[config.mk]
export PLATFORM = asap7
export DESIGN_NAME = bcd_fixed_addsub_kpn_flat
export DESIGN_NICKNAME = d
export VERILOG_FILES = /design/src/rtl/bcd_kpn_pkg.sv /design/src/rtl/bcd_fixed_addsub_kpn_if.sv /design/src/rtl/bcd_digit_addsub.sv /design/src/rtl/bcd_fixed_addsub_kpn.sv /design/src/flat_wrapper.sv
export SDC_FILE = /design/constraint.sdc
export NUM_CORES = 1
export LEC_CHECK = 0
export BUFFER_PORTS_ARGS = -buffer_cell BUFx2_ASAP7_75t_R
export CAP_MARGIN = 25
export CORE_ASPECT_RATIO = 1.1
export CORE_MARGIN = 2
export CORE_UTILIZATION = 50
export CORNER = BC
export CTS_CLUSTER_DIAMETER = 10
export DETAILED_ROUTE_END_ITERATION = 10
export HOLD_SLACK_MARGIN = 3.0
export PLACE_DENSITY = 0.78
export SETUP_SLACK_MARGIN = 40.0
export SKIP_CTS_REPAIR_TIMING = 1
export SLEW_MARGIN = 20
export SYNTH_ARGS = -nofsm -noshare
export SYNTH_HDL_FRONTEND = slang
export SYNTH_SLANG_ARGS = --single-unit
[constraint.sdc]
# times in ps, capacitances in fF
create_clock -name clk -period 420 [get_ports clk]
set_input_delay 21 -clock clk [delete_from_list [all_inputs] [get_ports clk]]
set_output_delay 21 -clock clk [all_outputs]
set_load 3 [all_outputs]
[src/rtl/bcd_kpn_pkg.sv]
// Shared types and constants for the BCD fixed-point add/sub KPN process.
package bcd_kpn_pkg;

    typedef enum logic [1:0] {
        S_IDLE  = 2'd0,
        S_FRAC  = 2'd1,
        S_INT   = 2'd2,
        S_WRITE = 2'd3
    } state_t;

    localparam logic [3:0] BCD_NINE = 4'd9;
    localparam logic [4:0] BCD_TEN  = 5'd10;

    localparam logic OP_ADD = 1'b0;
    localparam logic OP_SUB = 1'b1;

endpackage

[src/rtl/bcd_fixed_addsub_kpn_if.sv]
// KPN channel bundle: two FWFT input FIFOs, one output FIFO, operation select.
interface bcd_fixed_addsub_kpn_if #(
    parameter int W = 16
);
    logic [W-1:0] in1_data;
    logic         in1_empty;
    logic         rd_1;
    logic [W-1:0] in2_data;
    logic         in2_empty;
    logic         rd_2;
    logic         op_sub;
    logic [W-1:0] out_data;
    logic         out_full;
    logic         wr;

    // The process side: consumes tokens, produces results.
    modport slave (
        input  in1_data, in1_empty, in2_data, in2_empty, op_sub, out_full,
        output rd_1, rd_2, out_data, wr
    );

    // The environment side: FIFOs and operation control.
    modport master (
        output in1_data, in1_empty, in2_data, in2_empty, op_sub, out_full,
        input  rd_1, rd_2, out_data, wr
    );
endinterface

[src/rtl/bcd_digit_addsub.sv]
// One BCD digit add or subtract with carry/borrow; out-of-range digits clamp to 9.
module bcd_digit_addsub
    import bcd_kpn_pkg::*;
(
    input  logic [3:0] a,
    input  logic [3:0] b,
    input  logic       cin,
    input  logic       sub,
    output logic [3:0] d,
    output logic       cout,
    output logic       clamped
);
    logic [3:0] a_c;
    logic [3:0] b_c;
    logic [4:0] sum;
    logic [4:0] rhs;
    logic [4:0] tmp;

    // Clamp, then add with decimal carry or subtract with decimal borrow.
    always_comb begin
        a_c     = (a > BCD_NINE) ? BCD_NINE : a;
        b_c     = (b > BCD_NINE) ? BCD_NINE : b;
        clamped = (a > BCD_NINE) || (b > BCD_NINE);
        sum     = {1'b0, a_c} + {1'b0, b_c} + {4'b0, cin};
        rhs     = {1'b0, b_c} + {4'b0, cin};
        tmp     = sum;
        cout    = 1'b0;
        if (sub == OP_SUB) begin
            if ({1'b0, a_c} < rhs) begin
                tmp  = ({1'b0, a_c} + BCD_TEN) - rhs;
                cout = 1'b1;
            end else begin
                tmp  = {1'b0, a_c} - rhs;
            end
        end else if (sum >= BCD_TEN) begin
            tmp  = sum - BCD_TEN;
            cout = 1'b1;
        end
        d = tmp[3:0];
    end
endmodule

[src/rtl/bcd_fixed_addsub_kpn.sv]
// Digit-serial BCD fixed-point add/sub KPN process with saturation and
// blocking FIFO handshakes on both inputs and the output.
module bcd_fixed_addsub_kpn
    import bcd_kpn_pkg::*;
#(
    parameter int INT_W       = 12,
    parameter int FRAC_DIGITS = 1
) (
    input  logic                   clk,
    input  logic                   rst_n,
    bcd_fixed_addsub_kpn_if.slave  bus,
    output logic                   ovf,
    output logic                   unf,
    output logic                   bad_digit,
    output logic                   busy
);
    localparam int W     = INT_W + 4 * FRAC_DIGITS;
    localparam int FW    = 4 * FRAC_DIGITS;
    localparam int IDX_W = (FRAC_DIGITS > 1) ? $clog2(FRAC_DIGITS) : 1;

    state_t             state_reg;
    logic [W-1:0]       a_reg;
    logic [W-1:0]       b_reg;
    logic               sub_reg;
    logic [IDX_W-1:0]   idx_reg;
    logic               carry_reg;
    logic [FW-1:0]      frac_reg;
    logic [W-1:0]       out_reg;

    logic               pop;
    logic               last_digit;
    logic [3:0]         dig_d;
    logic               dig_cout;
    logic               dig_clamped;
    logic [FW-1:0]      frac_nines;
    logic [INT_W-1:0]   a_int;
    logic [INT_W-1:0]   b_int;
    logic [INT_W:0]     int_add;
    logic [INT_W:0]     int_sub;
    logic [INT_W:0]     int_res;

    // Both channels pop together, and only when both hold a token.
    assign pop         = (state_reg == S_IDLE) && !bus.in1_empty && !bus.in2_empty;
    assign bus.rd_1    = pop;
    assign bus.rd_2    = pop;
    assign bus.wr      = (state_reg == S_WRITE) && !bus.out_full;
    assign bus.out_data = out_reg;
    assign busy        = (state_reg != S_IDLE);
    assign last_digit  = (idx_reg == IDX_W'(FRAC_DIGITS - 1));

    // Saturated fraction: every digit is nine.
    generate
        for (genvar gi = 0; gi < FRAC_DIGITS; gi++) begin : g_nines
            assign frac_nines[4*gi +: 4] = BCD_NINE;
        end
    endgenerate

    // Single digit slice, walked across the fraction one digit per cycle.
    bcd_digit_addsub u_digit (
        .a       (a_reg[4*int'(idx_reg) +: 4]),
        .b       (b_reg[4*int'(idx_reg) +: 4]),
        .cin     (carry_reg),
        .sub     (sub_reg),
        .d       (dig_d),
        .cout    (dig_cout),
        .clamped (dig_clamped)
    );

    // Integer part with the fraction carry folded in; the top bit is carry/borrow out.
    assign a_int   = a_reg[W-1:FW];
    assign b_int   = b_reg[W-1:FW];
    assign int_add = {1'b0, a_int} + {1'b0, b_int} + {{INT_W{1'b0}}, carry_reg};
    assign int_sub = {1'b0, a_int} - {1'b0, b_int} - {{INT_W{1'b0}}, carry_reg};
    assign int_res = (sub_reg == OP_SUB) ? int_sub : int_add;

    // Sequencer: pop, fraction digits, integer/saturation, blocking write.
    always_ff @(posedge clk or negedge rst_n) begin
        if (!rst_n) begin
            state_reg <= S_IDLE;
            a_reg     <= '0;
            b_reg     <= '0;
            sub_reg   <= OP_ADD;
            idx_reg   <= '0;
            carry_reg <= 1'b0;
            frac_reg  <= '0;
            out_reg   <= '0;
            ovf       <= 1'b0;
            unf       <= 1'b0;
            bad_digit <= 1'b0;
        end else begin
            case (state_reg)
                S_IDLE: begin
                    if (pop) begin
                        a_reg     <= bus.in1_data;
                        b_reg     <= bus.in2_data;
                        sub_reg   <= bus.op_sub;
                        idx_reg   <= '0;
                        carry_reg <= 1'b0;
                        state_reg <= S_FRAC;
                    end
                end
                S_FRAC: begin
                    frac_reg[4*int'(idx_reg) +: 4] <= dig_d;
                    carry_reg <= dig_cout;
                    if (dig_clamped) begin
                        bad_digit <= 1'b1;
                    end
                    if (last_digit) begin
                        state_reg <= S_INT;
                    end else begin
                        idx_reg <= idx_reg + 1'b1;
                    end
                end
                S_INT: begin
                    if (int_res[INT_W]) begin
                        if (sub_reg == OP_SUB) begin
                            out_reg <= '0;
                            unf     <= 1'b1;
                        end else begin
                            out_reg <= {{INT_W{1'b1}}, frac_nines};
                            ovf     <= 1'b1;
                        end
                    end else begin
                        out_reg <= {int_res[INT_W-1:0], frac_reg};
                    end
                    state_reg <= S_WRITE;
                end
                S_WRITE: begin
                    if (!bus.out_full) begin
                        state_reg <= S_IDLE;
                    end
                end
                default: state_reg <= S_IDLE;
            endcase
        end
    end
endmodule

[src/flat_wrapper.sv]
// flat-port wrapper written by rule: the top's interface ports become plain ports
module bcd_fixed_addsub_kpn_flat import bcd_kpn_pkg::*;
#(
    parameter int INT_W       = 12,
    parameter int FRAC_DIGITS = 1
)
  (clk, rst_n, ovf, unf, bad_digit, busy, bus_in1_data, bus_in1_empty, bus_in2_data, bus_in2_empty, bus_op_sub, bus_out_full, bus_rd_1, bus_rd_2, bus_out_data, bus_wr);
  bcd_fixed_addsub_kpn_if bus_i ();
  input  logic clk;
  input  logic rst_n;
  output logic ovf;
  output logic unf;
  output logic bad_digit;
  output logic busy;
  input wire logic [$bits(bus_i.in1_data)-1:0] bus_in1_data;
  input wire logic [$bits(bus_i.in1_empty)-1:0] bus_in1_empty;
  input wire logic [$bits(bus_i.in2_data)-1:0] bus_in2_data;
  input wire logic [$bits(bus_i.in2_empty)-1:0] bus_in2_empty;
  input wire logic [$bits(bus_i.op_sub)-1:0] bus_op_sub;
  input wire logic [$bits(bus_i.out_full)-1:0] bus_out_full;
  output wire logic [$bits(bus_i.rd_1)-1:0] bus_rd_1;
  output wire logic [$bits(bus_i.rd_2)-1:0] bus_rd_2;
  output wire logic [$bits(bus_i.out_data)-1:0] bus_out_data;
  output wire logic [$bits(bus_i.wr)-1:0] bus_wr;
  assign bus_i.in1_data = bus_in1_data;
  assign bus_i.in1_empty = bus_in1_empty;
  assign bus_i.in2_data = bus_in2_data;
  assign bus_i.in2_empty = bus_in2_empty;
  assign bus_i.op_sub = bus_op_sub;
  assign bus_i.out_full = bus_out_full;
  assign bus_rd_1 = bus_i.rd_1;
  assign bus_rd_2 = bus_i.rd_2;
  assign bus_out_data = bus_i.out_data;
  assign bus_wr = bus_i.wr;
  bcd_fixed_addsub_kpn #(.INT_W(INT_W), .FRAC_DIGITS(FRAC_DIGITS)) u_core (.clk(clk), .rst_n(rst_n), .bus(bus_i), .ovf(ovf), .unf(unf), .bad_digit(bad_digit), .busy(busy));
endmodule
==> results of run 1 <==
## cell usage after synthesis (3+ instances only)
| cell type | instances |
|---|---|
| FAx1_ASAP7_75t_R | 12 |
| DFFASRHQNx1_ASAP7_75t_R | 59 |
| INVx1_ASAP7_75t_R | 54 |
| OA22x2_ASAP7_75t_R | 3 |
| OA211x2_ASAP7_75t_R | 19 |
| AO31x2_ASAP7_75t_R | 4 |
| AO21x1_ASAP7_75t_R | 67 |
| NAND2x1_ASAP7_75t_R | 27 |
| NOR2x1_ASAP7_75t_R | 43 |
| AO221x1_ASAP7_75t_R | 4 |
| XOR2x2_ASAP7_75t_R | 15 |
| XNOR2x2_ASAP7_75t_R | 22 |
| AOI21x1_ASAP7_75t_R | 13 |
| OR3x1_ASAP7_75t_R | 8 |
| AND3x1_ASAP7_75t_R | 7 |
| MAJx2_ASAP7_75t_R | 14 |
| OR4x1_ASAP7_75t_R | 4 |
| BUFx2_ASAP7_75t_R | 20 |
| OAI21x1_ASAP7_75t_R | 7 |
| OR2x2_ASAP7_75t_R | 12 |
| AO22x1_ASAP7_75t_R | 3 |
| BUFx6f_ASAP7_75t_R | 7 |
| OA21x2_ASAP7_75t_R | 18 |
| AO32x1_ASAP7_75t_R | 5 |
| AND2x2_ASAP7_75t_R | 23 |
## cell families (layout without fill, tap and decap cells)
group                      after synthesis  count (layout)  synth area share (%)
and+or+nand+nor                        130             130                  17.6
DFF                                     59              59                  33.9
buffers and inverters                   84             201                  7.78
adders and majority gates               26              26                  6.50
other                                    1              59                0.0663
AOI/OAI and AO/OA                      149             149                  24.6
xor gates and xnor gates                39              39                  9.52
## worst max-delay path, cell delays in order (launching register included)
cell,delay (ps)
DFFASRHQNx1_ASAP7_75t_R,54
INVx1_ASAP7_75t_R,26
FAx1_ASAP7_75t_R,40
FAx1_ASAP7_75t_R,32
MAJx2_ASAP7_75t_R,29
AO222x2_ASAP7_75t_R,34
AOI211x1_ASAP7_75t_R,16
OAI21x1_ASAP7_75t_R,13
NAND2x1_ASAP7_75t_R,12
AOI221x1_ASAP7_75t_R,24
BUFx6f_ASAP7_75t_R,22
OA211x2_ASAP7_75t_R,23
AOI21x1_ASAP7_75t_R,9
## layout make-up
type	instances	area, um2
clock buffers	11	1.33
clock inverters	5	0.423
flip-flops and latches	59	22.4
repair buffers	131	9.65
inverters	54	2.36
well taps	88	2.57
multi-input cells	344	38.4
tie cells	59	2.58
fillers	719	49.2
## metal layers
layer | up-vias | routed length (um)
M1 | 1886 | -
M2 | 2618 | 472
M3 | 231 | 576
M4 | 36 | 107
M5 | 0 | 37
M6 | 0 | 0
M7 | - | 0
## how the worst max path moves through the flow
stage	from	endpoint	slack, ps
floorplan	u_core.carry_reg	u_core.bus.out_data[3]	89
global placement	u_core.carry_reg	u_core.bus.out_data[3]	59
detailed placement	u_core.carry_reg	u_core.bus.out_data[4]	52
CTS	u_core.carry_reg	u_core.bus.out_data[3]	48
global route	u_core.carry_reg	u_core.bus.out_data[7]	51
finish	u_core.carry_reg	u_core.bus.out_data[3]	67
## metrics by stage
stage          std cells  cell area [um2]  setup slack, ps  hold slack, ps  utilization (%)
2_1_floorplan        546             68.5             88.9            4.10                -
3_3_place_gp         666             72.9             59.1            35.7             56.5
3_5_place_dp         666             72.9             51.8            35.9             56.5
4_1_cts              682             74.6             47.8           -16.1             57.9
5_1_grt              751             79.7             50.6            4.54             61.8
6_report             751             79.7             67.1            5.79             61.8
==> results.toml, run 1 <==
[clock_tree]
cts_buffer_depth = 2
clock_latency_ps = 47
clock-sinks = 59
cts_root_buffer = "BUFx4_ASAP7_75t_R"
cts_buffers = 9
clk_pin_slew_worst_paths_ps = 16
cts.htree.levels = 3
tritoncts_clock_tree = "done"

[synthesis]
synth_flop_cell = "DFFASRHQNx1_ASAP7_75t_R"
synth-seq-cells = 59
synth_top_cell_by_area = "DFFASRHQNx1_ASAP7_75t_R"
synth_cell_types = 38
largest_cells_by_area_after_synthesis = "DFFASRHQNx1_ASAP7_75t_R, AO21x1_ASAP7_75t_R, NOR2x1_ASAP7_75t_R"
synth-async-reset-ratio_pct = 100
synth_largest_type_area_fraction_pct = 33.9
netlist_instances = 488
yosysWarningCount = 1
syn_avg_cell_area_um2 = 0.135
seq_area_frac_synth_pct = 33.9
mappedNetlistArea_um2 = 66.0

[global_routing]
vias_in_the_first_global_route = 3959
grt.m3_usage_pct = 10.6
maximum_number_of_pins_on_one_net_before_global_route_repair = 60
grt.m4_usage_pct = 2.20
global_route_wire_length_before_repair_mm = 1.90
gr-total-overflow = 0
grt_use_m2_pct = 13.9
gr-usage-all-layers_pct = 5.83
grt_most_used_layer = "M2"

[worst_hold_path]
hold_path.startpoint = "bus_in2_empty"
hold_path_end = "u_core.carry_reg"
worst_hold_path_type = "in2reg"
hold-path-cell-count = 4

[die]
io_pins = 61
die_height_um = 16.0
coreArea_um2 = 129
placementRows = 44
area_of_the_die_um2 = 240
initial_utilization_pct = 51.2
die_x_um = 15.0

[sta]
skew_ps = 3.10
final_hold_viol_count = 0
layout_min_cycle_time_ps = 353
clock.fmax_mhz = 2830
relSlewSlack_pct = 38.8
grt_setup_unrepaired = "no"
timing.setup.tns_ps = 0
worst_slew_pin_slew_ps = 196
setup-violations-final = 0
report.final.slew_viol_count = 0
fin_crit_sh_pct = 84.0

[job]
timing.max_cap.violations = 0

[placement]
place.port_buffers = 60
dp_hpwl_um = 917
place_congestion = 0.565

[route]
post_drt_wl_per_cell_um = 1.59
vias = 4771
drt-vias-per-instance = 6.35
drtPass1Iterations = 3
route.final.wire_length_mm = 1.19
drt.antenna.violating_nets = 0
drt_first_iter_violations = 142
post-route-drc-count = 0

[run_status]
run_status = "finished clean"

[cells_and_area]
most_frequent_standard_cell_in_the_layout_excluding_fill_and_tap_cells = "BUFx2_ASAP7_75t_R"
antenna-diode-count = 0
most-common-layout-cells = "BUFx2_ASAP7_75t_R, AO21x1_ASAP7_75t_R, DFFASRHQNx1_ASAP7_75t_R, TIEHIx1_ASAP7_75t_R, INVx1_ASAP7_75t_R"
num-nets-final = 708
area.growth.synth_to_final_pct = 20.8
drive_gt1_share_pct = 42.7

[critical_path]
reg2reg_from = "u_core.carry_reg"
setup.worst_path.start_class = "flop"
regToRegEndpoint = "u_core.bus.out_data[3]"
worstPathMaxFanout = 10
critical_path_required_ps = 452
crit_path_dat_ps = 385
setup.worst_path.end_class = "flop"
setup.reg_to_reg.worst_slack_ps = 67
critical_path_class = "reg2reg"
r2r.worst_path.cells = 12
Power of run 1 is left out: the tool's default activity adds up to more than one toggle a clock period on the data nets, which glitch-free logic cannot reach.
==> run 2: changes to the inputs <==
Clock period 420 ps to 330 ps, I/O delays scaled along.
==> run 2 against run 1 <==
Compared with the run above: global-route usage is 0.25 points higher; clock skew barely moved; sequential share of layout area fell by 1.2 points; count of clock-buffer cells in the layout stayed put; utilization grew 2.7 points; die area is the same; cell count rose by 4.8%; flip-flop and latch count stayed put; register-to-register slack worse by 47 ps; wire length is 7.0% higher; largest cell class unchanged; design area rose by 4.3%; first-iteration DRC count down 23%.
==> results.toml, run 2 (synthesis gave the netlist of run 1 again) <==
[cells_and_area]
area.growth.synth_to_final_pct = 26.1
num-nets-final = 744
multi_input_comb_area_um2 = 38.9
regArea_um2 = 22.4
antenna-diode-count = 0
final-instance-count-excl-fill = 787
total_of_fill_cells_in_the_finished_design = 615
drive_gt1_share_pct = 46.8
fin_util_pct = 64.5
most_frequent_standard_cell_in_the_layout_excluding_fill_and_tap_cells = "BUFx2_ASAP7_75t_R"
most-common-layout-cells = "BUFx2_ASAP7_75t_R, AO21x1_ASAP7_75t_R, DFFASRHQNx1_ASAP7_75t_R, TIEHIx1_ASAP7_75t_R, INVx1_ASAP7_75t_R"

[clock_tree]
clk_pin_slew_worst_paths_ps = 17
clock-sinks = 59
cts.htree.levels = 3
tritoncts_clock_tree = "done"
cts_buffers = 9
cts_root_buffer = "BUFx4_ASAP7_75t_R"
cts_buffer_depth = 2
clock_latency_ps = 46

[critical_path]
worstPathMaxFanout = 5
critical-path-max-stage-delay_ps = 56
setup.worst_path.end_class = "flop"
critical_path_class = "reg2reg"
critical_path_required_ps = 363
list_of_cells_traversed_by_the_critical_path = "AO21x2, AND2x4, XNOR2x2, NAND2x2, FAx1, INVx1, FAx1, FAx1, NAND2x1, OA211x2, OR4x1, OAI21x1"
critical_path.top_delay_family = "adder cells"
crit_path_dat_ps = 343
path_buf_inv = 1
critical_path.slowest_cell = "FAx1_ASAP7_75t_R"
setup.worst_path.start_class = "flop"
crit_top_cell = "FAx1_ASAP7_75t_R"

[placement]
place_inst = 678
place_congestion = 0.544
place.port_buffers = 60
dp_hpwl_um = 962

[sta]
report.final.slew_viol_count = 0
layout_min_cycle_time_ps = 310
clock.fmax_mhz = 3220
fin_crit_sh_pct = 94.0
grt_setup_unrepaired = "yes"
final_hold_viol_count = 0
skew_ps = 3.06
timing.setup.tns_ps = 0
worst_slew_pin_slew_ps = 195
setup-violations-final = 0
relSlewSlack_pct = 39.0

[die]
io_pins = 61
initial_utilization_pct = 51.2
coreArea_um2 = 129
die_x_um = 15.0
die_height_um = 16.0
area_of_the_die_um2 = 240
placementRows = 44

[route]
drt.antenna.violating_nets = 0
route.final.wire_length_mm = 1.28
drt-m2-wl_um = 475
routed-wl-m4_um = 103
m3RoutedLength_um = 647
post-route-drc-count = 0
drtPass1Iterations = 4
drt_first_iter_violations = 110
vias = 4944
routed.top_layer = "M5"
post_drt_wl_per_cell_um = 1.62
drt-vias-per-instance = 6.28

[global_routing]
gr-total-overflow = 0
gr-usage-all-layers_pct = 6.08
global_route_wire_length_before_repair_mm = 1.97
maximum_number_of_pins_on_one_net_before_global_route_repair = 60
vias_in_the_first_global_route = 4176

[run_status]
run_status = "finished clean"

[worst_hold_path]
worst_hold_path_type = "in2reg"

[job]
timing.max_cap.violations = 0
==> run 2: cell count changes in the layout (fill, tap and decap cells not counted), sizes merged <==
cell | before | now
BUF | 142 | 177
OA21 | 18 | 19
==> run 2: path summary, 6_finish.rpt <==
check	endpoint	slack (ps)	depth (start not counted)	start
min	u_core.sub_reg	5	4	bus_op_sub
max	u_core.frac_reg[3]	20	12	u_core.b_reg[1]
min reg2reg	u_core.frac_reg[3]	39	1	u_core.frac_reg[3]
max reg2reg	u_core.frac_reg[3]	20	12	u_core.b_reg[1]
max in group asynchronous	u_core.a_reg[2]	284	1	rst_n
min in group asynchronous	u_core.b_reg[12]	7	1	rst_n
==> run 2: per-layer routing <==
layer,vias to the layer above,global-route usage (%)
M1,1957,-
M2,2713,13.6
M3,232,11.7
M4,42,2.07
M5,0,2.33
M6,0,0
M7,-,0
==> run 2: area by class of cell <==
| class | instances | share of cell area [%] |
|---|---|---|
| Clock buffer | 11 | 1.53 |
| Clock inverter | 5 | 0.526 |
| Inverter | 54 | 2.89 |
| Multi-Input combinational cell | 345 | 46.7 |
| Sequential cell | 59 | 26.9 |
| Tap cell | 88 | 3.09 |
| Tie cell | 59 | 3.10 |
| Timing Repair Buffer | 166 | 15.2 |
==> run 2: worst register-to-register path: cells and delay by family (launching register included) <==
kind,cells,stage delay [ps]
buf+inv,1,14
compound gates,3,57
flops,1,45
fa+ha+maj,3,98
xor+xnor,1,22
simple gates,4,61
==> run 2: stage by stage <==
step,instance area [um2],hold slack (ps),setup WS [ps]
6_report,83.2,4.50,19.7
4_1_cts,75.9,-19.8,1.75
3_5_place_dp,74.2,31.5,4.14
5_1_grt,83.2,3.00,10.0
2_1_floorplan,68.7,-0.403,7.48
3_3_place_gp,74.2,31.2,6.87
Power of run 2 is left out for the same reason.
